This run uses the IHP SG13G2 PDK with a modified .lib file. The gates' delay, capacitance and power values were changed, so the results differ from those of the original IHP SG13G2. The other PDK files (.lef, .gds, wire RC) are unchanged.

$ cat config.mk
export PLATFORM = ihp-sg13g2
export DESIGN_NAME = usb_bulk_in_packetizer
export DESIGN_NICKNAME = d
export VERILOG_FILES = /design/src/rtl/usb_bulk_in_packetizer.sv
export SDC_FILE = /design/constraint.sdc
export NUM_CORES = 1
export LEC_CHECK = 0
export BUFFER_PORTS_ARGS = -buffer_cell sg13g2_buf_2
export CORE_ASPECT_RATIO = 0.9
export CORE_MARGIN = 18
export CORE_UTILIZATION = 56
export DETAILED_ROUTE_END_ITERATION = 8
export GPL_ROUTABILITY_DRIVEN = 0
export LIB_FILES = /design/modified/sg13g2_stdcell_typ_1p20V_25C.lib
export PLACE_DENSITY = 0.86
export RECOVER_POWER = 25
export SETUP_SLACK_MARGIN = 0.1
export SKIP_CTS_REPAIR_TIMING = 1
export SKIP_LAST_GASP = 1
export SLEW_MARGIN = 0
export SYNTH_ARGS = -nofsm -noshare
export SYNTH_HDL_FRONTEND = slang
export SYNTH_SLANG_ARGS = --single-unit
$ cat constraint.sdc
create_clock -name clk -period 3.1 [get_ports clk]
set_input_delay 0.465 -clock clk [delete_from_list [all_inputs] [get_ports clk]]
set_output_delay 0.465 -clock clk [all_outputs]
set_load 0.1 [all_outputs]
$ cat src/rtl/usb_bulk_in_packetizer.sv
// usb_bulk_in_packetizer
// Turns an application byte stream into full-speed bulk IN packets for one
// IN endpoint of usb_fs_pe. Full packets commit as soon as MAX_PACKET bytes
// are written. Partial packets commit once FLUSH_FRAMES SOFs pass without a
// new byte. A zero-length packet follows a full packet that ended a transfer.
module usb_bulk_in_packetizer #(
    parameter int MAX_PACKET   = 32,
    parameter int FLUSH_FRAMES = 2
) (
    input  logic        clk,
    input  logic        reset,

    // application stream
    input  logic [7:0]  in_data,
    input  logic        in_valid,
    output logic        in_ready,

    // protocol engine IN endpoint
    output logic        in_ep_req,
    input  logic        in_ep_grant,
    input  logic        in_ep_data_free,
    output logic        in_ep_data_put,
    output logic [7:0]  in_ep_data,
    output logic        in_ep_data_done,
    output logic        in_ep_stall,
    input  logic        in_ep_acked,

    // frame timing
    input  logic        sof_valid,

    // status
    output logic [15:0] pkts_sent
);

    localparam int            CW        = $clog2(MAX_PACKET + 1);
    localparam logic [CW-1:0] CNT_MAX   = CW'(MAX_PACKET);
    localparam logic [CW-1:0] CNT_LAST  = CW'(MAX_PACKET - 1);
    localparam logic [7:0]    FLUSH_N   = 8'(FLUSH_FRAMES);

    typedef enum logic [1:0] {
        S_IDLE     = 2'd0,
        S_FILL     = 2'd1,
        S_COMMIT   = 2'd2,
        S_WAIT_ACK = 2'd3
    } state_t;

    state_t         state_q, state_d;
    logic [CW-1:0]  count_q, count_d;
    logic [7:0]     sof_cnt_q, sof_cnt_d;
    logic           zlp_pending_q, zlp_pending_d;
    logic           last_full_q, last_full_d;
    logic [15:0]    pkts_sent_q, pkts_sent_d;

    logic           byte_put;
    logic [7:0]     sof_next;
    logic           have_payload;

    // Handshake decode and endpoint-facing outputs; the byte path is a wire.
    always_comb begin
        in_ep_req       = (state_q != S_IDLE);
        in_ready        = (state_q == S_FILL) && in_ep_grant && in_ep_data_free
                          && (count_q < CNT_MAX);
        byte_put        = in_valid && in_ready;
        in_ep_data_put  = byte_put;
        in_ep_data      = in_data;
        in_ep_data_done = (state_q == S_COMMIT);
        in_ep_stall     = 1'b0;
        pkts_sent       = pkts_sent_q;
        // sof_cnt saturates so a long idle stretch never wraps back below
        // the flush threshold.
        sof_next        = (sof_cnt_q >= FLUSH_N) ? FLUSH_N : (sof_cnt_q + 8'd1);
        // Something worth committing: real bytes, or an owed ZLP.
        have_payload    = (count_q != '0) || zlp_pending_q;
    end

    // Next-state logic: packet filling, SOF flush timeout and ACK tracking.
    always_comb begin
        state_d       = state_q;
        count_d       = count_q;
        sof_cnt_d     = sof_cnt_q;
        zlp_pending_d = zlp_pending_q;
        last_full_d   = last_full_q;
        pkts_sent_d   = pkts_sent_q;

        case (state_q)
            S_IDLE: begin
                if (in_valid || zlp_pending_q) begin
                    state_d   = S_FILL;
                    sof_cnt_d = '0;
                end
            end

            S_FILL: begin
                if (byte_put) begin
                    // A written byte restarts the idle timer and cancels any
                    // owed ZLP: the data itself now terminates the transfer.
                    count_d       = count_q + CW'(1);
                    sof_cnt_d     = '0;
                    zlp_pending_d = 1'b0;
                    if (count_q == CNT_LAST) begin
                        state_d     = S_COMMIT;
                        last_full_d = 1'b1;
                    end
                end else if (sof_valid) begin
                    sof_cnt_d = sof_next;
                    if ((sof_next == FLUSH_N) && have_payload) begin
                        state_d     = S_COMMIT;
                        last_full_d = 1'b0;
                    end else if (!have_payload) begin
                        // Nothing buffered and nothing owed: release the
                        // datapath request until the stream wakes up again.
                        state_d = S_IDLE;
                    end
                end
            end

            S_COMMIT: begin
                count_d   = '0;
                sof_cnt_d = '0;
                state_d   = S_WAIT_ACK;
            end

            S_WAIT_ACK: begin
                if (in_ep_acked) begin
                    pkts_sent_d   = pkts_sent_q + 16'd1;
                    zlp_pending_d = last_full_q;
                    state_d       = S_IDLE;
                end
            end

            default: begin
                state_d = S_IDLE;
            end
        endcase
    end

    // State and counter registers; reset abandons any packet in flight.
    always_ff @(posedge clk) begin
        if (reset) begin
            state_q       <= S_IDLE;
            count_q       <= '0;
            sof_cnt_q     <= '0;
            zlp_pending_q <= 1'b0;
            last_full_q   <= 1'b0;
            pkts_sent_q   <= '0;
        end else begin
            state_q       <= state_d;
            count_q       <= count_d;
            sof_cnt_q     <= sof_cnt_d;
            zlp_pending_q <= zlp_pending_d;
            last_full_q   <= last_full_d;
            pkts_sent_q   <= pkts_sent_d;
        end
    end

endmodule

$ cat ihp-sg13g2_excerpts/config.mk
# Some lines of ihp-sg13g2/config.mk
# The design's config.mk overrides what is set with ?=.
export DONT_USE_CELLS += \
sg13g2_lgcp_1 \
sg13g2_sighold \
sg13g2_slgcp_1 \
sg13g2_dfrbp_2
export IO_PLACER_V ?= Metal2
export IO_PLACER_H ?= Metal3
export MIN_ROUTING_LAYER    ?= Metal2
export MAX_ROUTING_LAYER    ?= Metal5
$ cat ihp-sg13g2_excerpts/tech.lef
# Some lines of ihp-sg13g2/lef/sg13g2_tech.lef
LAYER Metal1
  TYPE ROUTING ;
  DIRECTION HORIZONTAL ;
  PITCH 0.42 ;
  WIDTH 0.16 ;
END Metal1
LAYER Metal2
  TYPE ROUTING ;
  DIRECTION VERTICAL ;
  PITCH 0.48 ;
  WIDTH 0.20 ;
END Metal2
LAYER Metal3
  TYPE ROUTING ;
  DIRECTION HORIZONTAL ;
  PITCH 0.42 ;
  WIDTH 0.20 ;
END Metal3
LAYER Metal4
  TYPE ROUTING ;
  DIRECTION VERTICAL ;
  PITCH 0.48 ;
  WIDTH 0.20 ;
END Metal4
LAYER Metal5
  TYPE ROUTING ;
  DIRECTION HORIZONTAL ;
  PITCH 0.42 ;
  WIDTH 0.20 ;
END Metal5
# Some lines of ihp-sg13g2/lef/sg13g2_stdcell.lef
SITE CoreSite
  CLASS CORE ;
  SIZE 0.48 BY 3.78 ;
END CoreSite
$ cat ihp-sg13g2_excerpts/setRC.tcl
# Some lines of ihp-sg13g2/setRC.tcl
# Resistance in kohm and capacitance in pF, per um of wire. Final timing uses extracted values instead.
set_layer_rc -layer Metal2 -resistance 2.53519E-03 -capacitance 1.69121E-04
set_layer_rc -layer Metal3 -resistance 1.54329E-03 -capacitance 1.82832E-04
set_layer_rc -layer Metal4 -resistance 6.31424E-04 -capacitance 1.66454E-04
set_layer_rc -layer Metal5 -resistance 6.84051E-04 -capacitance 8.57431E-05
set_wire_rc -signal -resistance 2.07259E-03 -capacitance 1.73072E-04
set_wire_rc -clock -resistance 2.48603E-03 -capacitance 1.44812E-04
$ cat ihp-sg13g2_excerpts/modified/cells.lib
/* Modified .lib (not the original IHP SG13G2 values) */
/* An excerpt, not the whole library; the values are the modified ones that the flow read. It holds,
   for a selection of cell families, the type with the most instances after synthesis of the first
   run. It also covers part of the worst setup path after synthesis of the first run. Delay tables
   are given for some arcs of that path, cut to the rows and columns near its slews and loads. Of an
   arc's conditions, only those that set its delay on the path are kept. Further tables are
   examples, with their first few index points only. Other cells, attributes and tables are omitted.
   */
/* /design/modified/sg13g2_stdcell_typ_1p20V_25C.lib (modified) */
library (sg13g2_stdcell_typ_1p20V_25C) {
  delay_model : table_lookup;
  capacitive_load_unit (1,pf);
  leakage_power_unit : "1pW";
  time_unit : "1ns";
  voltage_unit : "1V";
  nom_voltage : 1.2;
  power_lut_template (POWER_7x7ds1) {
    variable_1 : input_transition_time;
    variable_2 : total_output_net_capacitance;
  }
  lu_table_template (TIMING_DELAY_7x7ds1) {
    variable_1 : input_net_transition;
    variable_2 : total_output_net_capacitance;
  }
  power_lut_template (passive_POWER_7x1ds1) {
    variable_1 : input_transition_time;
  }
  cell (sg13g2_a21oi_1) {
    area : 9.072;
    cell_leakage_power : 210.638;
    pin (Y) {
      direction : "output";
      function : "!((A1*A2)+B1)";
      timing () {
        related_pin : "A1";
        timing_sense : negative_unate;
        timing_type : combinational;
        cell_rise (TIMING_DELAY_7x7ds1) {
          index_1 ("0.0186, 0.0966");
          index_2 ("0.001, 0.0234");
          values ( \
            "0.0661434, 0.251971", \
            "0.102433, 0.297738" \
          );
        }
      }
    }
    pin (A1) {
      direction : "input";
      capacitance : 0.00304406;
    }
    pin (A2) {
      direction : "input";
      capacitance : 0.00307998;
    }
    pin (B1) {
      direction : "input";
      capacitance : 0.00290707;
    }
  }
  cell (sg13g2_and4_1) {
    area : 14.5152;
    cell_leakage_power : 279.513;
    pin (X) {
      direction : "output";
      function : "(A*B*C*D)";
      timing () {
        related_pin : "A";
        timing_sense : positive_unate;
        timing_type : combinational;
        cell_rise (TIMING_DELAY_7x7ds1) {
          index_1 ("0.0186, 0.0966, 0.174");
          index_2 ("0.001, 0.0234, 0.039");
          values ( \
            "0.114921, 0.198617, 0.24464", \
            "0.145299, 0.229687, 0.275629", \
            "0.170109, 0.255424, 0.301672" \
          );
        }
      }
    }
    pin (A) {
      direction : "input";
      capacitance : 0.00267784;
    }
    pin (B) {
      direction : "input";
      capacitance : 0.00282024;
    }
    pin (C) {
      direction : "input";
      capacitance : 0.00281504;
    }
    pin (D) {
      direction : "input";
      capacitance : 0.00282404;
    }
  }
  cell (sg13g2_buf_1) {
    area : 7.2576;
    cell_leakage_power : 201.88;
    pin (X) {
      direction : "output";
      function : "A";
    }
    pin (A) {
      direction : "input";
      capacitance : 0.00310084;
    }
  }
  cell (sg13g2_buf_4) {
    area : 14.5152;
    pin (X) {
      direction : "output";
      function : "A";
      timing () {
        related_pin : "A";
        timing_sense : positive_unate;
        timing_type : combinational;
        cell_fall (TIMING_DELAY_7x7ds1) {
          index_1 ("0.0186, 0.0966");
          index_2 ("0.001, 0.0936, 0.156");
          values ( \
            "0.0680646, 0.138044, 0.176644", \
            "0.108831, 0.17991, 0.218681" \
          );
        }
      }
    }
    pin (A) {
      direction : "input";
      capacitance : 0.00507195;
    }
  }
  cell (sg13g2_dfrbpq_1) {
    area : 48.9888;
    cell_leakage_power : 740.248;
    pin (Q) {
      direction : "output";
      function : "IQ";
      timing () {
        related_pin : "CLK";
        timing_sense : non_unate;
        timing_type : rising_edge;
        cell_rise (TIMING_DELAY_7x7ds1) {
          index_1 ("0.0186, 0.0966, 0.174");
          index_2 ("0.001, 0.0234, 0.039");
          values ( \
            "0.146933, 0.208263, 0.24898", \
            "0.18225, 0.24412, 0.284946", \
            "0.206379, 0.268135, 0.308951" \
          );
        }
      }
    }
    pin (CLK) {
      direction : "input";
      capacitance : 0.00368367;
      internal_power () {
        rise_power (passive_POWER_7x1ds1) {
          index_1 ("0.0186, 0.0966");
          values ( \
            "0.0163493, 0.0157775" \
          );
        }
      }
    }
    pin (D) {
      direction : "input";
      capacitance : 0.00188809;
    }
    pin (RESET_B) {
      direction : "input";
      capacitance : 0.00676526;
    }
    ff (IQ,IQN) {
      clear : "RESET_B'";
      clocked_on : "CLK";
      next_state : "D";
    }
  }
  cell (sg13g2_inv_1) {
    area : 5.4432;
    cell_leakage_power : 100.175;
    pin (Y) {
      direction : "output";
      function : "!(A)";
      timing () {
        related_pin : "A";
        timing_sense : negative_unate;
        timing_type : combinational;
        cell_rise (TIMING_DELAY_7x7ds1) {
          index_1 ("0.0186, 0.0966");
          index_2 ("0.001, 0.0234, 0.039");
          values ( \
            "0.0199478, 0.08235, 0.124293", \
            "0.0386384, 0.123558, 0.167172" \
          );
        }
      }
    }
    pin (A) {
      direction : "input";
      capacitance : 0.00329757;
    }
  }
  cell (sg13g2_nand2_1) {
    area : 7.2576;
    cell_leakage_power : 82.0581;
    pin (Y) {
      direction : "output";
      function : "!(A*B)";
    }
    pin (A) {
      direction : "input";
      capacitance : 0.00294365;
    }
    pin (B) {
      direction : "input";
      capacitance : 0.00303768;
    }
  }
  cell (sg13g2_nand3b_1) {
    area : 12.7008;
    pin (Y) {
      direction : "output";
      function : "!(!A_N*B*C)";
      timing () {
        related_pin : "C";
        timing_sense : negative_unate;
        timing_type : combinational;
        cell_fall (TIMING_DELAY_7x7ds1) {
          index_1 ("0.0186, 0.0966");
          index_2 ("0.001, 0.0234, 0.039");
          values ( \
            "0.072884, 0.237536, 0.350326", \
            "0.103118, 0.274611, 0.388006" \
          );
        }
      }
    }
    pin (A_N) {
      direction : "input";
      capacitance : 0.00226701;
    }
    pin (B) {
      direction : "input";
      capacitance : 0.00303255;
    }
    pin (C) {
      direction : "input";
      capacitance : 0.00304964;
    }
  }
  cell (sg13g2_nand4_1) {
    area : 10.8864;
    pin (Y) {
      direction : "output";
      function : "!(A*B*C*D)";
      timing () {
        related_pin : "C";
        timing_sense : negative_unate;
        timing_type : combinational;
        cell_fall (TIMING_DELAY_7x7ds1) {
          index_1 ("0.6408, 1.263");
          index_2 ("0.001, 0.0234");
          values ( \
            "0.223661, 0.53217", \
            "0.279942, 0.683335" \
          );
        }
      }
    }
    pin (A) {
      direction : "input";
      capacitance : 0.00292845;
    }
    pin (B) {
      direction : "input";
      capacitance : 0.00307055;
    }
    pin (C) {
      direction : "input";
      capacitance : 0.00308965;
    }
    pin (D) {
      direction : "input";
      capacitance : 0.00305933;
    }
  }
  cell (sg13g2_nor2_1) {
    area : 7.2576;
    cell_leakage_power : 101.167;
    pin (Y) {
      direction : "output";
      function : "!(A+B)";
      timing () {
        related_pin : "B";
        timing_sense : negative_unate;
        timing_type : combinational;
        cell_rise (TIMING_DELAY_7x7ds1) {
          index_1 ("0.0186, 0.0966");
          index_2 ("0.001, 0.0234");
          values ( \
            "0.0435958, 0.206497", \
            "0.0717315, 0.249921" \
          );
        }
      }
      internal_power () {
        related_pin : "B";
        rise_power (POWER_7x7ds1) {
          index_1 ("0.0186, 0.0966");
          index_2 ("0.001, 0.0234, 0.039");
          values ( \
            "0.0021685, 0.0025741, 0.00257653", \
            "0.00208752, 0.0023282, 0.00236268" \
          );
        }
      }
    }
    pin (A) {
      direction : "input";
      capacitance : 0.00386166;
    }
    pin (B) {
      direction : "input";
      capacitance : 0.00370721;
    }
  }
  cell (sg13g2_o21ai_1) {
    area : 9.072;
    cell_leakage_power : 167.165;
    pin (Y) {
      direction : "output";
      function : "!((A1+A2)*B1)";
      timing () {
        related_pin : "A1";
        timing_sense : negative_unate;
        timing_type : combinational;
        cell_rise (TIMING_DELAY_7x7ds1) {
          index_1 ("0.0186, 0.0966");
          index_2 ("0.001, 0.0234");
          values ( \
            "0.0775361, 0.259407", \
            "0.110604, 0.296997" \
          );
        }
      }
    }
    pin (A1) {
      direction : "input";
      capacitance : 0.0043493;
    }
    pin (A2) {
      direction : "input";
      capacitance : 0.00430937;
    }
    pin (B1) {
      direction : "input";
      capacitance : 0.00414042;
    }
  }
  cell (sg13g2_or2_1) {
    area : 9.072;
    cell_leakage_power : 144.768;
    pin (X) {
      direction : "output";
      function : "(A+B)";
      timing () {
        related_pin : "A";
        timing_sense : positive_unate;
        timing_type : combinational;
        cell_rise (TIMING_DELAY_7x7ds1) {
          index_1 ("0.0186, 0.0966");
          index_2 ("0.001, 0.0234");
          values ( \
            "0.0434024, 0.0942026", \
            "0.0720184, 0.123222" \
          );
        }
      }
    }
    pin (A) {
      direction : "input";
      capacitance : 0.00293781;
    }
    pin (B) {
      direction : "input";
      capacitance : 0.00273357;
    }
  }
  cell (sg13g2_tiehi) {
    area : 7.2576;
    cell_leakage_power : 61.5501;
    pin (L_HI) {
      direction : "output";
      function : "1";
    }
  }
  cell (sg13g2_xor2_1) {
    area : 14.5152;
    cell_leakage_power : 216.236;
    pin (X) {
      direction : "output";
      function : "(A^B)";
      timing () {
        related_pin : "B";
        timing_sense : positive_unate;
        timing_type : combinational;
        when : "!A";
        cell_fall (TIMING_DELAY_7x7ds1) {
          index_1 ("0.174, 0.3294");
          index_2 ("0.001, 0.0234");
          values ( \
            "0.114752, 0.169728", \
            "0.140668, 0.198326" \
          );
        }
      }
      internal_power () {
        related_pin : "B";
        rise_power (POWER_7x7ds1) {
          index_1 ("0.0186, 0.0966");
          index_2 ("0.001, 0.0234, 0.039");
          values ( \
            "0.00756998, 0.00712394, 0.00689333", \
            "0.0068276, 0.00676847, 0.00661947" \
          );
        }
      }
    }
    pin (A) {
      direction : "input";
      capacitance : 0.00608999;
    }
    pin (B) {
      direction : "input";
      capacitance : 0.00544375;
    }
  }
}
Results with the modified .lib:
# Word level (Yosys, flattened, before mapping)
# Cells that the tools add are included.
[classes]
n_addsub = 3
n_lt_le_gt_ge = 2
reduce_logical = 21
muxes = 22
eq_ne = 12
[op_table]
columns = ["op", "n"]
rows = [
  ["2-to-1 mux 8 bit", 4],
  ["case mux 8 bit (3 select lines)", 1],
  ["adder 16 x 1 -> 16 bit (second input constant)", 1],
  ["2-to-1 mux 2 bit", 7],
  ["case mux 6 bit (2 select lines)", 1],
  ["nonzero test 2 bit", 5],
  ["adder 8 x 1 -> 8 bit (second input constant)", 1],
  ["equality test 8 x 2 -> 1 bit (second input constant)", 1],
  [">= comparator 8 x 2 -> 1 bit (second input constant)", 1],
  ["case mux 2 bit (4 select lines)", 1],
  ["adder 6 x 1 -> 6 bit (second input constant)", 1],
  ["equality test 6 x 5 -> 1 bit (second input constant)", 1],
  ["less-than comparator 6 bit (second input constant)", 1],
  ["2-to-1 mux 1 bit", 6],
  ["2-to-1 mux 6 bit", 1],
  ["inequality test 2 bit (second input constant)", 3],
  ["AND reduction 3 bit", 2],
  ["nonzero test 6 bit", 1],
  ["logical AND 1 bit", 5],
  ["AND reduction 5 bit", 1],
  ["equality test 2 bit (second input constant)", 2],
  ["inequality test 4 x 3 -> 1 bit (second input constant)", 1],
  ["AND reduction 2 bit", 2],
  ["AND reduction 4 bit", 1],
  ["other kinds (8)", 9],
]
[totals]
input_bits = 15
word_cells = 66
out_inout_bits = 29
reg_bits = 34

# Depth between registers and ports, before layout
# Gate-level depths: netlist of the first run.
[depth]
word_depth = 8
ltp_mapped = 6
depth_no_buf = 5

# Worst setup path after synthesis of the first run
# No wires, ideal clock.
[synth_timing]
path_type = "input to register"
from = "input port in_ep_data_free"
to = "register count_q[4]"
required_ns = 2.981
setup_ns = 0.119
t_arrival_ns = 1.934
n_path_buf = 1
stages = 6
path_slack_ns = 1.047
cell_sequence = "nand3b_1 -> buf_4 -> nor3_2 -> nand4_1 -> xor2_1 -> nor2_1"
[synth_between]
elab_chain_cells = 5
[synth_rtl]
columns = ["item", "line_no", "source"]
rows = [
  ["start, declared", "21", "input logic in_ep_data_free,"],
  ["logical AND 1 bit", "61", "in_ready = (state_q == S_FILL) && in_ep_grant && in_ep_data_free"],
  ["logical AND 1 bit", "62", "&& (count_q < CNT_MAX);"],
  ["logical AND 1 bit", "63", "byte_put = in_valid && in_ready;"],
  ["net in_ep_data_put", "22", "output logic in_ep_data_put,"],
  ["inequality test 2 bit (no line)", "--", ""],
  ["AND reduction 2 bit (no line)", "--", ""],
  ["end signal, assigned", "148", "count_q <= count_d;"],
  ["end, declared", "48", "logic [CW-1:0] count_q, count_d;"],
]
# The timed path passes the listed nets, and every way through them passes these cells.
# A chain may end at the register's enable or synchronous reset.

# Final worst setup path of the first run
[layout_timing]
from = "input port in_ep_data_free"
to = "output port in_ep_data_put"
[layout_between]
elab_chain_cells = 3
[layout_rtl]
columns = ["item", "line_no"]
rows = [
  ["logical AND 1 bit", "61"],
  ["logical AND 1 bit", "62"],
  ["logical AND 1 bit", "63"],
  ["end, declared", "22"],
]
# No other way between the ends.

# Use of the excerpt's cells after synthesis of the first run
[synth_cell_usage]
columns = ["cell", "n", "area_um2"]
rows = [
  ["nor2_1", 31, 225.0],
  ["dfrbpq_1", 28, 1371.7],
  ["xor2_1", 16, 232.2],
  ["buf_1", 12, 87.1],
  ["nand2_1", 10, 72.6],
  ["nand4_1", 7, 76.2],
  ["a21oi_1", 6, 54.4],
  ["and4_1", 5, 72.6],
  ["o21ai_1", 5, 45.4],
  ["nand3b_1", 2, 25.4],
  ["or2_1", 2, 18.1],
  ["inv_1", 2, 10.9],
  ["buf_4", 1, 14.5],
  ["tiehi", 1, 7.3],
  ["other types (16)", 38, 426.4],
  ["all cells", 166, 2739.7],
]

# Worst setup path after synthesis of the first run, arc by arc
# No wires, ideal clock.
[synth_path_start]
path_type = "input to register"
port_arrival_ns = 0.4650
[synth_arcs]
columns = ["cell", "pins", "edges", "input_transition_ns", "fanout", "output_load_pF", "arc_delay_ns"]
rows = [
  ["nand3b_1", "C->Y", "rise->fall", 0.0000, 1, 0.0049, 0.0937],
  ["buf_4", "A->X", "fall->fall", 0.0821, 6, 0.0239, 0.1188],
  ["nor3_2", "C->Y", "fall->rise", 0.0381, 8, 0.1231, 0.7340],
  ["nand4_1", "C->Y", "rise->fall", 0.9643, 1, 0.0054, 0.3225],
  ["xor2_1", "B->X", "fall->fall", 0.2375, 1, 0.0036, 0.1319],
  ["nor2_1", "B->Y", "fall->rise", 0.0678, 1, 0.0019, 0.0681],
]
[synth_path_end]
t_arrival_ns = 1.9340
required_ns = 2.9806
path_slack_ns = 1.0467

Results with the modified .lib:
==> impl_metrics.py, run 1 <==
metrics = {
    "worst_setup_path": {
        "end_kind": "output port",
        "rr_worst_depth": 7,
        "crit_chain": "buf_2 > nand3b_1 > nor3_2 > buf_2",
        "critPathMostFrequentCell": "buf_2",
        "worstReg2RegStart": "state_q[1]",
        "cp_num_buf_inv": 2,
        "critPathKind": "primary input to output port",
        "crit_family": "simple AND/OR/NAND/NOR gates",
        "worst-r2r-setup-slack_ns": 1.54,
        "cp_max_fo": 8,
        "worst_ep_arrival_time_ns": 1.52,
        "cp_slowest_stage_delay_ns": 0.38,
        "cp.required_ns": 2.63,
        "worstReg2RegEnd": "pkts_sent[11]",
        "slowest_stage": "nor3_2",
        "critPathLaunchType": "primary input",
    },
    "floorplanning": {
        "io_pins": 44,
        "die-area_sq_um": 11200,
        "rows": 17,
        "fp.dieH_um": 102,
        "die_w_um": 110,
        "coreArea_sq_um": 4720,
        "nWellTaps": 0,
        "start_util_pct": 58.1,
    },
    "grt": {
        "grt_pass1_vias": 1211,
        "grt.overflow.total": 0,
        "grt_pass1_wl_um": 7110,
        "antenna_found_initial": 0,
        "groute.usage.overall_pct": 5.49,
        "grt_max_degree": 9,
    },
    "pwr": {
        "ir_worst_vdd_mv": 2.54,
        "pwr_density_cell_nw_per_um2": 288,
        "clkPwrFrac_pct": 15.2,
        "leakagePower_nw": 130,
        "p_sw_share_pct": 13.5,
        "comb_power_share_pct": 5.2,
        "switching_power_mw": 0.123,
        "seq_power_share_pct": 79.6,
        "internal_power_mw": 0.788,
    },
    "cts": {
        "tritoncts": "built",
        "clockBufferDepth": 2,
        "clock_latency_ns": 0.22,
        "numCtsBuffers": 5,
        "path_clk_slew_ns": 0.06,
        "cts_root_buf": "buf_4",
        "cts_sinks": 28,
        "cts_htree_levels": 2,
    },
    "sta": {
        "fin_tns_setup_ns": 0,
        "drv_fanout": 0,
        "clock-skew-final_ns": 0.00283,
        "max_freq_mhz": 504,
        "post-route-period-util_pct": 64.1,
        "final-max-slew-violation-count": 0,
        "tightest_slew_ns": 0.462,
        "hold_violations": 0,
        "slew_headroom_pct": 81.6,
        "rsz0062_at_grt": "no",
        "min_period_ns": 1.99,
        "setup_viol": 0,
    },
    "finish": {
        "drive_above_1_share_pct": 16.3,
        "antenna_cells": 0,
        "area_growth_pct": 15.5,
        "fin_util_pct": 67.1,
        "n_fill_cell": 239,
        "finalNetCount": 232,
    },
    "route": {
        "wl_metal4_um": 80,
        "wl_metal2_um": 2380,
        "wl_um": 4250,
        "route.vias.total": 1185,
        "drt_first_pass_iters": 4,
        "vias_per_cell": 5.51,
        "highest_layer": "Metal4",
        "antenna_left": 0,
        "wl_per_cell_um": 19.8,
        "route.detailed.drc": 0,
        "wl_metal3_um": 1790,
        "drtIter0Drc": 104,
    },
    "synthesis": {
        "synth_compound_area_share_pct": 3.64,
        "synth_ff_type": "dfrbpq_1",
        "ys_seq_area_share_pct": 50.1,
        "syn_avg_cell_area_sq_um": 16.5,
        "synth_cell_types": 30,
        "ys_ff_latch": 28,
        "syn_area_sq_um": 2740,
        "yosys.area_share.simple_pct": 29.9,
        "yosys_warnings": 1,
        "yosysTopAreaCellShare_pct": 50.1,
        "synth_cells": 166,
        "synthTopCellsByArea": "dfrbpq_1 (50%), xor2_1 (8.5%), nor2_1 (8.2%)",
        "synth_xor_area_share_pct": 11.1,
        "ys_top_cells_by_count": "nor2_1 (31), dfrbpq_1 (28), xor2_1 (16)",
        "yosysTopAreaCell": "dfrbpq_1",
        "synthMuxAreaShare_pct": 0,
        "synth_comb_area_leader": "simple AND/OR/NAND/NOR gates",
        "yosys.cell_count.top_type": "nor2_1",
    },
    "worst_hold_path": {
        "hold_class": "register to register",
        "holdPathStages": 2,
        "min_from": "sof_cnt_q[1]",
        "min_to": "sof_cnt_q[1]",
    },
    "placement": {
        "hpwl_um": 3430,
        "io_buffer_count": 26,
    },
    "run_status": {
        "outcome": "finished, final reports clean",
    },
    "flow_run": {
        "drv_cap": 0,
    },
}
-- final cells by class --
class	instances	area (sq um)	share of cell area, %
timing repair buffer	32	276	8.72
tie	29	210	6.65
inverter	2	10.9	0.344
sequential	28	1370	43.3
multi-input combinational	119	1220	38.6
clock buffer	5	72.6	2.29
-- registers in the layout, summed over array words and instances (netlist names) --
register	flops
last_full_q	1
zlp_pending_q	1
sof_cnt_q	2
count_q	6
state_q	2
pkts_sent	16
-- worst max path at each step --
stage	cells past startpoint	slack (ns)	start	end
2_1_floorplan	6	1.05	in_ep_data_free	count_q[4]
3_3_place_gp	4	1.17	in_ep_data_free	in_ep_data_put
3_5_place_dp	4	1.12	in_ep_data_free	in_ep_data_put
4_1_cts	4	1.12	in_ep_data_free	in_ep_data_put
5_1_grt	4	0.98	in_ep_data_free	in_ep_data_put
6_report	4	1.11	in_ep_data_free	in_ep_data_put
-- placed cells by master, fill, tap and decap left out, types with 5 or more instances in the layout --
master,netlist,final
tiehi,1,28
nand4_1,7,7
nand2_1,10,10
and2_1,5,5
dfrbpq_1,28,28
a21oi_1,6,6
xnor2_1,5,5
o21ai_1,5,5
xor2_1,16,16
and4_1,5,5
buf_4,1,5
buf_1,12,8
nor2_1,31,31
buf_2,2,24
-- worst register-to-register path, stage by stage, from the launching register on --
cell and delay [ns]:
dfrbpq_1 0.19, buf_1 0.20, and4_1 0.26, and3_1 0.22, buf_1 0.17, nand4_1 0.18
xor2_1 0.12, nor2_1 0.09
-- power by group through the flow --
stage | clock [mW] | sequential [mW] | combinational (mW)
2_1_floorplan | 0 | 0.738 | 0.0578
6_report | 0.139 | 0.725 | 0.0475
5_1_grt | 0.158 | 0.724 | 0.0516
3_3_place_gp | 0 | 0.738 | 0.0457
4_1_cts | 0.143 | 0.725 | 0.0468
3_5_place_dp | 0 | 0.738 | 0.0467
-- metrics by stage --
| step | cell area [sq um] | instances | setup WS, ns | power, mW | hold slack (ns) |
|---|---|---|---|---|---|
| 2_1_floorplan | 2940 | 193 | 1.05 | 0.796 | 0.292 |
| 3_3_place_gp | 3100 | 210 | 1.17 | 0.784 | 0.306 |
| 3_5_place_dp | 3100 | 210 | 1.12 | 0.785 | 0.316 |
| 4_1_cts | 3170 | 215 | 1.12 | 0.915 | 0.329 |
| 5_1_grt | 3160 | 215 | 0.981 | 0.933 | 0.360 |
| 6_report | 3160 | 215 | 1.11 | 0.911 | 0.325 |
-- routing by layer --
layer | vias up | global-route usage [%]
Metal1 | 637 | -
Metal2 | 520 | 14.7
Metal3 | 28 | 8.10
Metal4 | 0 | 0.0859
Metal5 | - | 0
-- logic make-up after synthesis --
group           Yosys count
other cells               2
buf+inv                  17
xor+xnor                 21
compound gates           11
simple gates             87
flops                    28
No activity file was read; power rests on OpenSTA's default activity.
==> inputs of run 2 (changes only) <==
--- a/config.mk
+++ b/config.mk
@@ -8,11 +8,11 @@
 export BUFFER_PORTS_ARGS = -buffer_cell sg13g2_buf_2
 export CORE_ASPECT_RATIO = 0.9
 export CORE_MARGIN = 18
-export CORE_UTILIZATION = 56
+export CORE_UTILIZATION = 52
 export DETAILED_ROUTE_END_ITERATION = 8
 export GPL_ROUTABILITY_DRIVEN = 0
 export LIB_FILES = /design/modified/sg13g2_stdcell_typ_1p20V_25C.lib
-export PLACE_DENSITY = 0.86
+export PLACE_DENSITY = 0.81
 export RECOVER_POWER = 25
 export SETUP_SLACK_MARGIN = 0.1
 export SKIP_CTS_REPAIR_TIMING = 1
==> constraint.sdc (replaced) <==
create_clock -name clk -period 2.08 [get_ports clk]
set_input_delay 0.312 -clock clk [delete_from_list [all_inputs] [get_ports clk]]
set_output_delay 0.312 -clock clk [all_outputs]
set_load 0.1 [all_outputs]
Results with the modified .lib:
==> run 2 against run 1 <==
  * Sequential share of layout area did not move
  * Non-clock buffer count stayed put
  * Combinational power up 48%
  * Critical path depth shrank 1
  * Clock power is 53% higher
  * Critical path type is now register to output port
  * Setup slack got worse by 0.82 ns
  * Highest routed layer unchanged
  * Global-route usage grew 0.29 points
  * Final cell count did not move
  * Power is 50% higher
  * Die area increased by 5.0%
  * Count of clock-buffer cells in the layout unchanged
==> impl_metrics.py, run 2 (synthesized netlist as in run 1, its figures left out) <==
metrics = {
    "run_status": {
        "outcome": "finished, final reports clean",
    },
    "route": {
        "wl_metal4_um": 85,
        "drtIter0Drc": 77,
        "antenna_left": 0,
        "wl_um": 4410,
        "vias_per_cell": 5.49,
        "drt_first_pass_iters": 4,
        "wl_metal3_um": 1900,
        "wl_per_cell_um": 20.5,
        "route.vias.total": 1180,
        "route.detailed.drc": 0,
        "wl_metal2_um": 2430,
    },
    "worst_setup_path": {
        "worst_ep_arrival_time_ns": 1.47,
        "end_kind": "output port",
        "cp_max_fo": 8,
        "cp.required_ns": 1.77,
        "worstReg2RegEnd": "count_q[4]",
        "rr_worst_depth": 5,
        "critPathLaunchType": "register",
        "worst-r2r-setup-slack_ns": 0.61,
        "worstReg2RegStart": "count_q[5]",
        "critPathKind": "register to output port",
    },
    "finish": {
        "multi_input_area_sq_um": 1220,
        "most-common-layout-cells": "nor2_1 (31), dfrbpq_1 (28), tiehi (28)",
        "n_fill_cell": 254,
        "mostFrequentLayoutCell": "nor2_1",
        "fin_util_pct": 64.9,
        "drive_above_1_share_pct": 16.3,
        "area_growth_pct": 15.5,
        "antenna_cells": 0,
        "seqCellArea_sq_um": 1370,
        "largest_reg_flops": 16,
        "finalNetCount": 232,
    },
    "floorplanning": {
        "fp.dieH_um": 105,
        "die-area_sq_um": 11800,
        "rows": 17,
        "nWellTaps": 0,
        "die_w_um": 113,
        "io_pins": 44,
        "start_util_pct": 56.2,
        "coreArea_sq_um": 4870,
    },
    "pwr": {
        "ir_worst_vdd_mv": 2.93,
        "pwr_density_cell_nw_per_um2": 432,
        "clkPwrFrac_pct": 15.6,
        "p_sw_share_pct": 14.0,
        "comb_power_share_pct": 5.1,
        "fin_total_pwr_mw": 1.37,
        "seq_power_share_pct": 79.2,
        "leakagePower_nw": 140,
        "internal_power_mw": 1.17,
        "switching_power_mw": 0.191,
    },
    "grt": {
        "grt_pass1_vias": 1216,
        "grt.overflow.total": 0,
        "grt_max_degree": 9,
        "grt_pass1_wl_um": 7440,
        "antenna_found_initial": 0,
        "groute.usage.overall_pct": 5.78,
    },
    "worst_hold_path": {
        "min_to": "sof_cnt_q[0]",
        "holdPathStages": 2,
        "hold_class": "primary input to register",
        "min_from": "reset",
    },
    "cts": {
        "cts_root_buf": "buf_4",
        "cts_sinks": 28,
        "path_clk_slew_ns": 0.06,
        "cts_htree_levels": 2,
        "clockBufferDepth": 2,
        "clock_latency_ns": 0.24,
        "numCtsBuffers": 5,
        "tritoncts": "built",
    },
    "sta": {
        "post-route-period-util_pct": 85.8,
        "slew_headroom_pct": 81.8,
        "setup_ws_ns": 0.295,
        "setup_viol": 0,
        "drv_fanout": 0,
        "final-max-slew-violation-count": 0,
        "max_freq_mhz": 560,
        "fin_tns_setup_ns": 0,
        "min_period_ns": 1.78,
        "hold_violations": 0,
        "hold_ws_ns": 0.228,
        "tightest_slew_ns": 0.457,
        "clock-skew-final_ns": 0.00402,
        "rsz0062_at_grt": "no",
    },
    "flow_run": {
        "drv_cap": 0,
    },
    "placement": {
        "hpwl_um": 3570,
        "place_ws_ns": 0.398,
        "io_buffer_count": 26,
    },
}
[run 2: how the worst max path moves through the flow]
stage	startpoint	endpoint	slack, ns	depth (start not counted)
3_3_place_gp	in_ep_data_free	in_ep_data_put	0.45	4
2_1_floorplan	in_ep_data_free	count_q[4]	0.18	6
5_1_grt	count_q[5]	in_ep_data_put	0.15	3
6_report	count_q[5]	in_ep_data_put	0.30	3
4_1_cts	count_q[5]	in_ep_data_put	0.29	3
3_5_place_dp	in_ep_data_free	in_ep_data_put	0.40	4
[run 2: routing by layer]
layer,GRT usage [%],share of wire [%],vias up
Metal5,0,0,-
Metal1,-,-,640
Metal3,8.51,43,25
Metal4,0.0817,1.9,0
Metal2,15.4,55,515
[run 2: power by group through the flow]
stage	Sequential, mW	Combinational, mW	Clock (mW)
floorplan	1.10	0.0861	0
global placement	1.10	0.0675	0
detailed placement	1.10	0.0689	0
CTS	1.08	0.0691	0.221
global route	1.08	0.0769	0.242
finish	1.08	0.0702	0.213
[run 2: metrics by stage]
step,instance area (sq um),std cells
final,3160,215
after global routing,3160,215
after CTS,3170,215
after detailed placement,3100,210
after global placement,3100,210
after floorplan,2940,193
[run 2: worst max-delay path: stages (launching register included)]
cell and delay [ns]:
dfrbpq_1 0.19, nand3b_1 0.32, nor3_2 0.38, buf_2 0.34
[run 2: cell type report]
type	instances	area share, %
Timing Repair Buffer	32	8.72
Inverter	2	0.344
Clock buffer	5	2.29
Multi-Input combinational cell	119	38.6
Tie cell	29	6.65
Sequential cell	28	43.3
==> inputs of run 3 (changes only) <==
--- a/config.mk
+++ b/config.mk
@@ -5,10 +5,11 @@
 export SDC_FILE = /design/constraint.sdc
 export NUM_CORES = 1
 export LEC_CHECK = 0
-export BUFFER_PORTS_ARGS = -buffer_cell sg13g2_buf_2
+export BUFFER_PORTS_ARGS = -buffer_cell sg13g2_buf_4
 export CORE_ASPECT_RATIO = 0.9
 export CORE_MARGIN = 18
 export CORE_UTILIZATION = 52
+export CTS_CLUSTER_DIAMETER = 60
 export DETAILED_ROUTE_END_ITERATION = 8
 export GPL_ROUTABILITY_DRIVEN = 0
 export LIB_FILES = /design/modified/sg13g2_stdcell_typ_1p20V_25C.lib
Results with the modified .lib:
==> run 3 against run 2 <==
  * Design area increased by 3.9%
  * Critical path type unchanged
  * Critical endpoint unchanged
  * Hold slack improved by 0.0024 ns
  * Combinational power increased by 5.4%
==> impl_metrics.py, run 3 (synthesized netlist as in run 1, its figures left out) <==
metrics = {
    "run_status": {
        "outcome": "finished, final reports clean",
    },
    "worst_hold_path": {
        "hold_class": "primary input to register",
        "holdPathStages": 2,
    },
    "grt": {
        "antenna_found_initial": 0,
        "groute.usage.overall_pct": 5.67,
        "grt.overflow.total": 0,
        "grt_pass1_wl_um": 7240,
        "grt_pass1_vias": 1193,
        "grt_max_degree": 9,
    },
    "cts": {
        "cts_htree_levels": 2,
        "clock_latency_ns": 0.23,
        "cts_sinks": 28,
        "path_clk_slew_ns": 0.06,
        "numCtsBuffers": 5,
        "clockBufferDepth": 2,
        "tritoncts": "built",
        "cts_root_buf": "buf_4",
    },
    "placement": {
        "dp_cells": 210,
        "place_area_sq_um": 3240,
        "place_ws_ns": 0.392,
        "io_buffer_count": 26,
        "hpwl_um": 3490,
    },
    "worst_setup_path": {
        "worst_ep_arrival_time_ns": 1.43,
        "cp.required_ns": 1.77,
        "cp_max_fo": 8,
        "end_kind": "output port",
        "rr_worst_depth": 6,
        "critPathLaunchType": "register",
        "critPathKind": "register to output port",
    },
    "finish": {
        "largest_reg_flops": 16,
        "finalNetCount": 232,
        "instances_no_fill": 215,
        "most-common-layout-cells": "nor2_1 (31), buf_4 (28), dfrbpq_1 (28), tiehi (28), xor2_1 (16)",
        "multi_input_area_sq_um": 1220,
        "antenna_cells": 0,
        "mostFrequentLayoutCell": "nor2_1",
        "n_fill_cell": 243,
        "area_growth_pct": 20.0,
        "seqCellArea_sq_um": 1370,
        "drive_above_1_share_pct": 15.8,
        "fin_area_sq_um": 3290,
    },
    "sta": {
        "slew_headroom_pct": 81.4,
        "rsz0062_at_grt": "no",
        "hold_violations": 0,
        "fin_tns_setup_ns": 0,
        "clock-skew-final_ns": 0.00480,
        "max_freq_mhz": 574,
        "min_period_ns": 1.74,
        "final-max-slew-violation-count": 0,
        "setup_viol": 0,
        "tightest_slew_ns": 0.465,
        "post-route-period-util_pct": 83.8,
        "drv_fanout": 0,
        "setup_ws_ns": 0.337,
    },
    "route": {
        "route.detailed.drc": 0,
        "drt_first_pass_iters": 4,
        "wl_um": 4390,
        "vias_per_cell": 5.37,
        "route.vias.total": 1154,
        "drtIter0Drc": 58,
        "antenna_left": 0,
        "wl_per_cell_um": 20.4,
    },
    "pwr": {
        "leakagePower_nw": 138,
        "ir_worst_vdd_mv": 3.08,
        "pwr_density_cell_nw_per_um2": 416,
    },
    "floorplanning": {
        "nWellTaps": 0,
        "start_util_pct": 56.2,
        "fp.dieH_um": 105,
        "rows": 17,
        "coreArea_sq_um": 4870,
        "io_pins": 44,
        "die_w_um": 113,
        "die-area_sq_um": 11800,
    },
    "flow_run": {
        "drv_cap": 0,
    },
}
run 3: cell type report:
type                    count  area share, %
clock buffers               5           2.21
multi-input cells         119           37.2
tie cells                  29           6.40
inverters                   2          0.331
repair buffers             32           12.1
flip-flops and latches     28           41.7
run 3: final timing paths:
kind                            slack, ns         start             end
worst min register to register       0.32  sof_cnt_q[1]    sof_cnt_q[1]
worst max register to register       0.60    state_q[0]   pkts_sent[11]
worst min-delay path                 0.23         reset    sof_cnt_q[0]
worst max-delay path                 0.34    count_q[5]  in_ep_data_put
run 3: per-layer routing:
metal / routed length, um / vias to the layer above / track usage, % / share of wire, %
Metal4: 79 / 0 / 0.286 / 1.8
Metal5: 0 / - / 0 / 0
Metal3: 1850 / 20 / 8.48 / 42
Metal2: 2450 / 495 / 14.7 / 56
Metal1: - / 639 / - / -
run 3: critical path, stage by stage (launching register included):
cell      delay, ns
dfrbpq_1       0.19
nand3b_1       0.32
nor3_2         0.38
buf_4          0.31
run 3: per-stage QoR:
stage	util [%]	power, mW	hold WS (ns)
finish	67.5	1.37	0.231
floorplan	-	1.19	0.292
CTS	67.9	1.37	0.229
global placement	66.4	1.17	0.306
detailed placement	66.4	1.17	0.313
global route	67.5	1.40	0.211
run 3: power by group:
part | switching (mW) | total [mW] | internal, mW
Sequential | 0.00407 | 1.08 | 1.08
Combinational | 0.0518 | 0.0740 | 0.0222
Clock | 0.133 | 0.210 | 0.0778
Total | 0.188 | 1.37 | 1.18
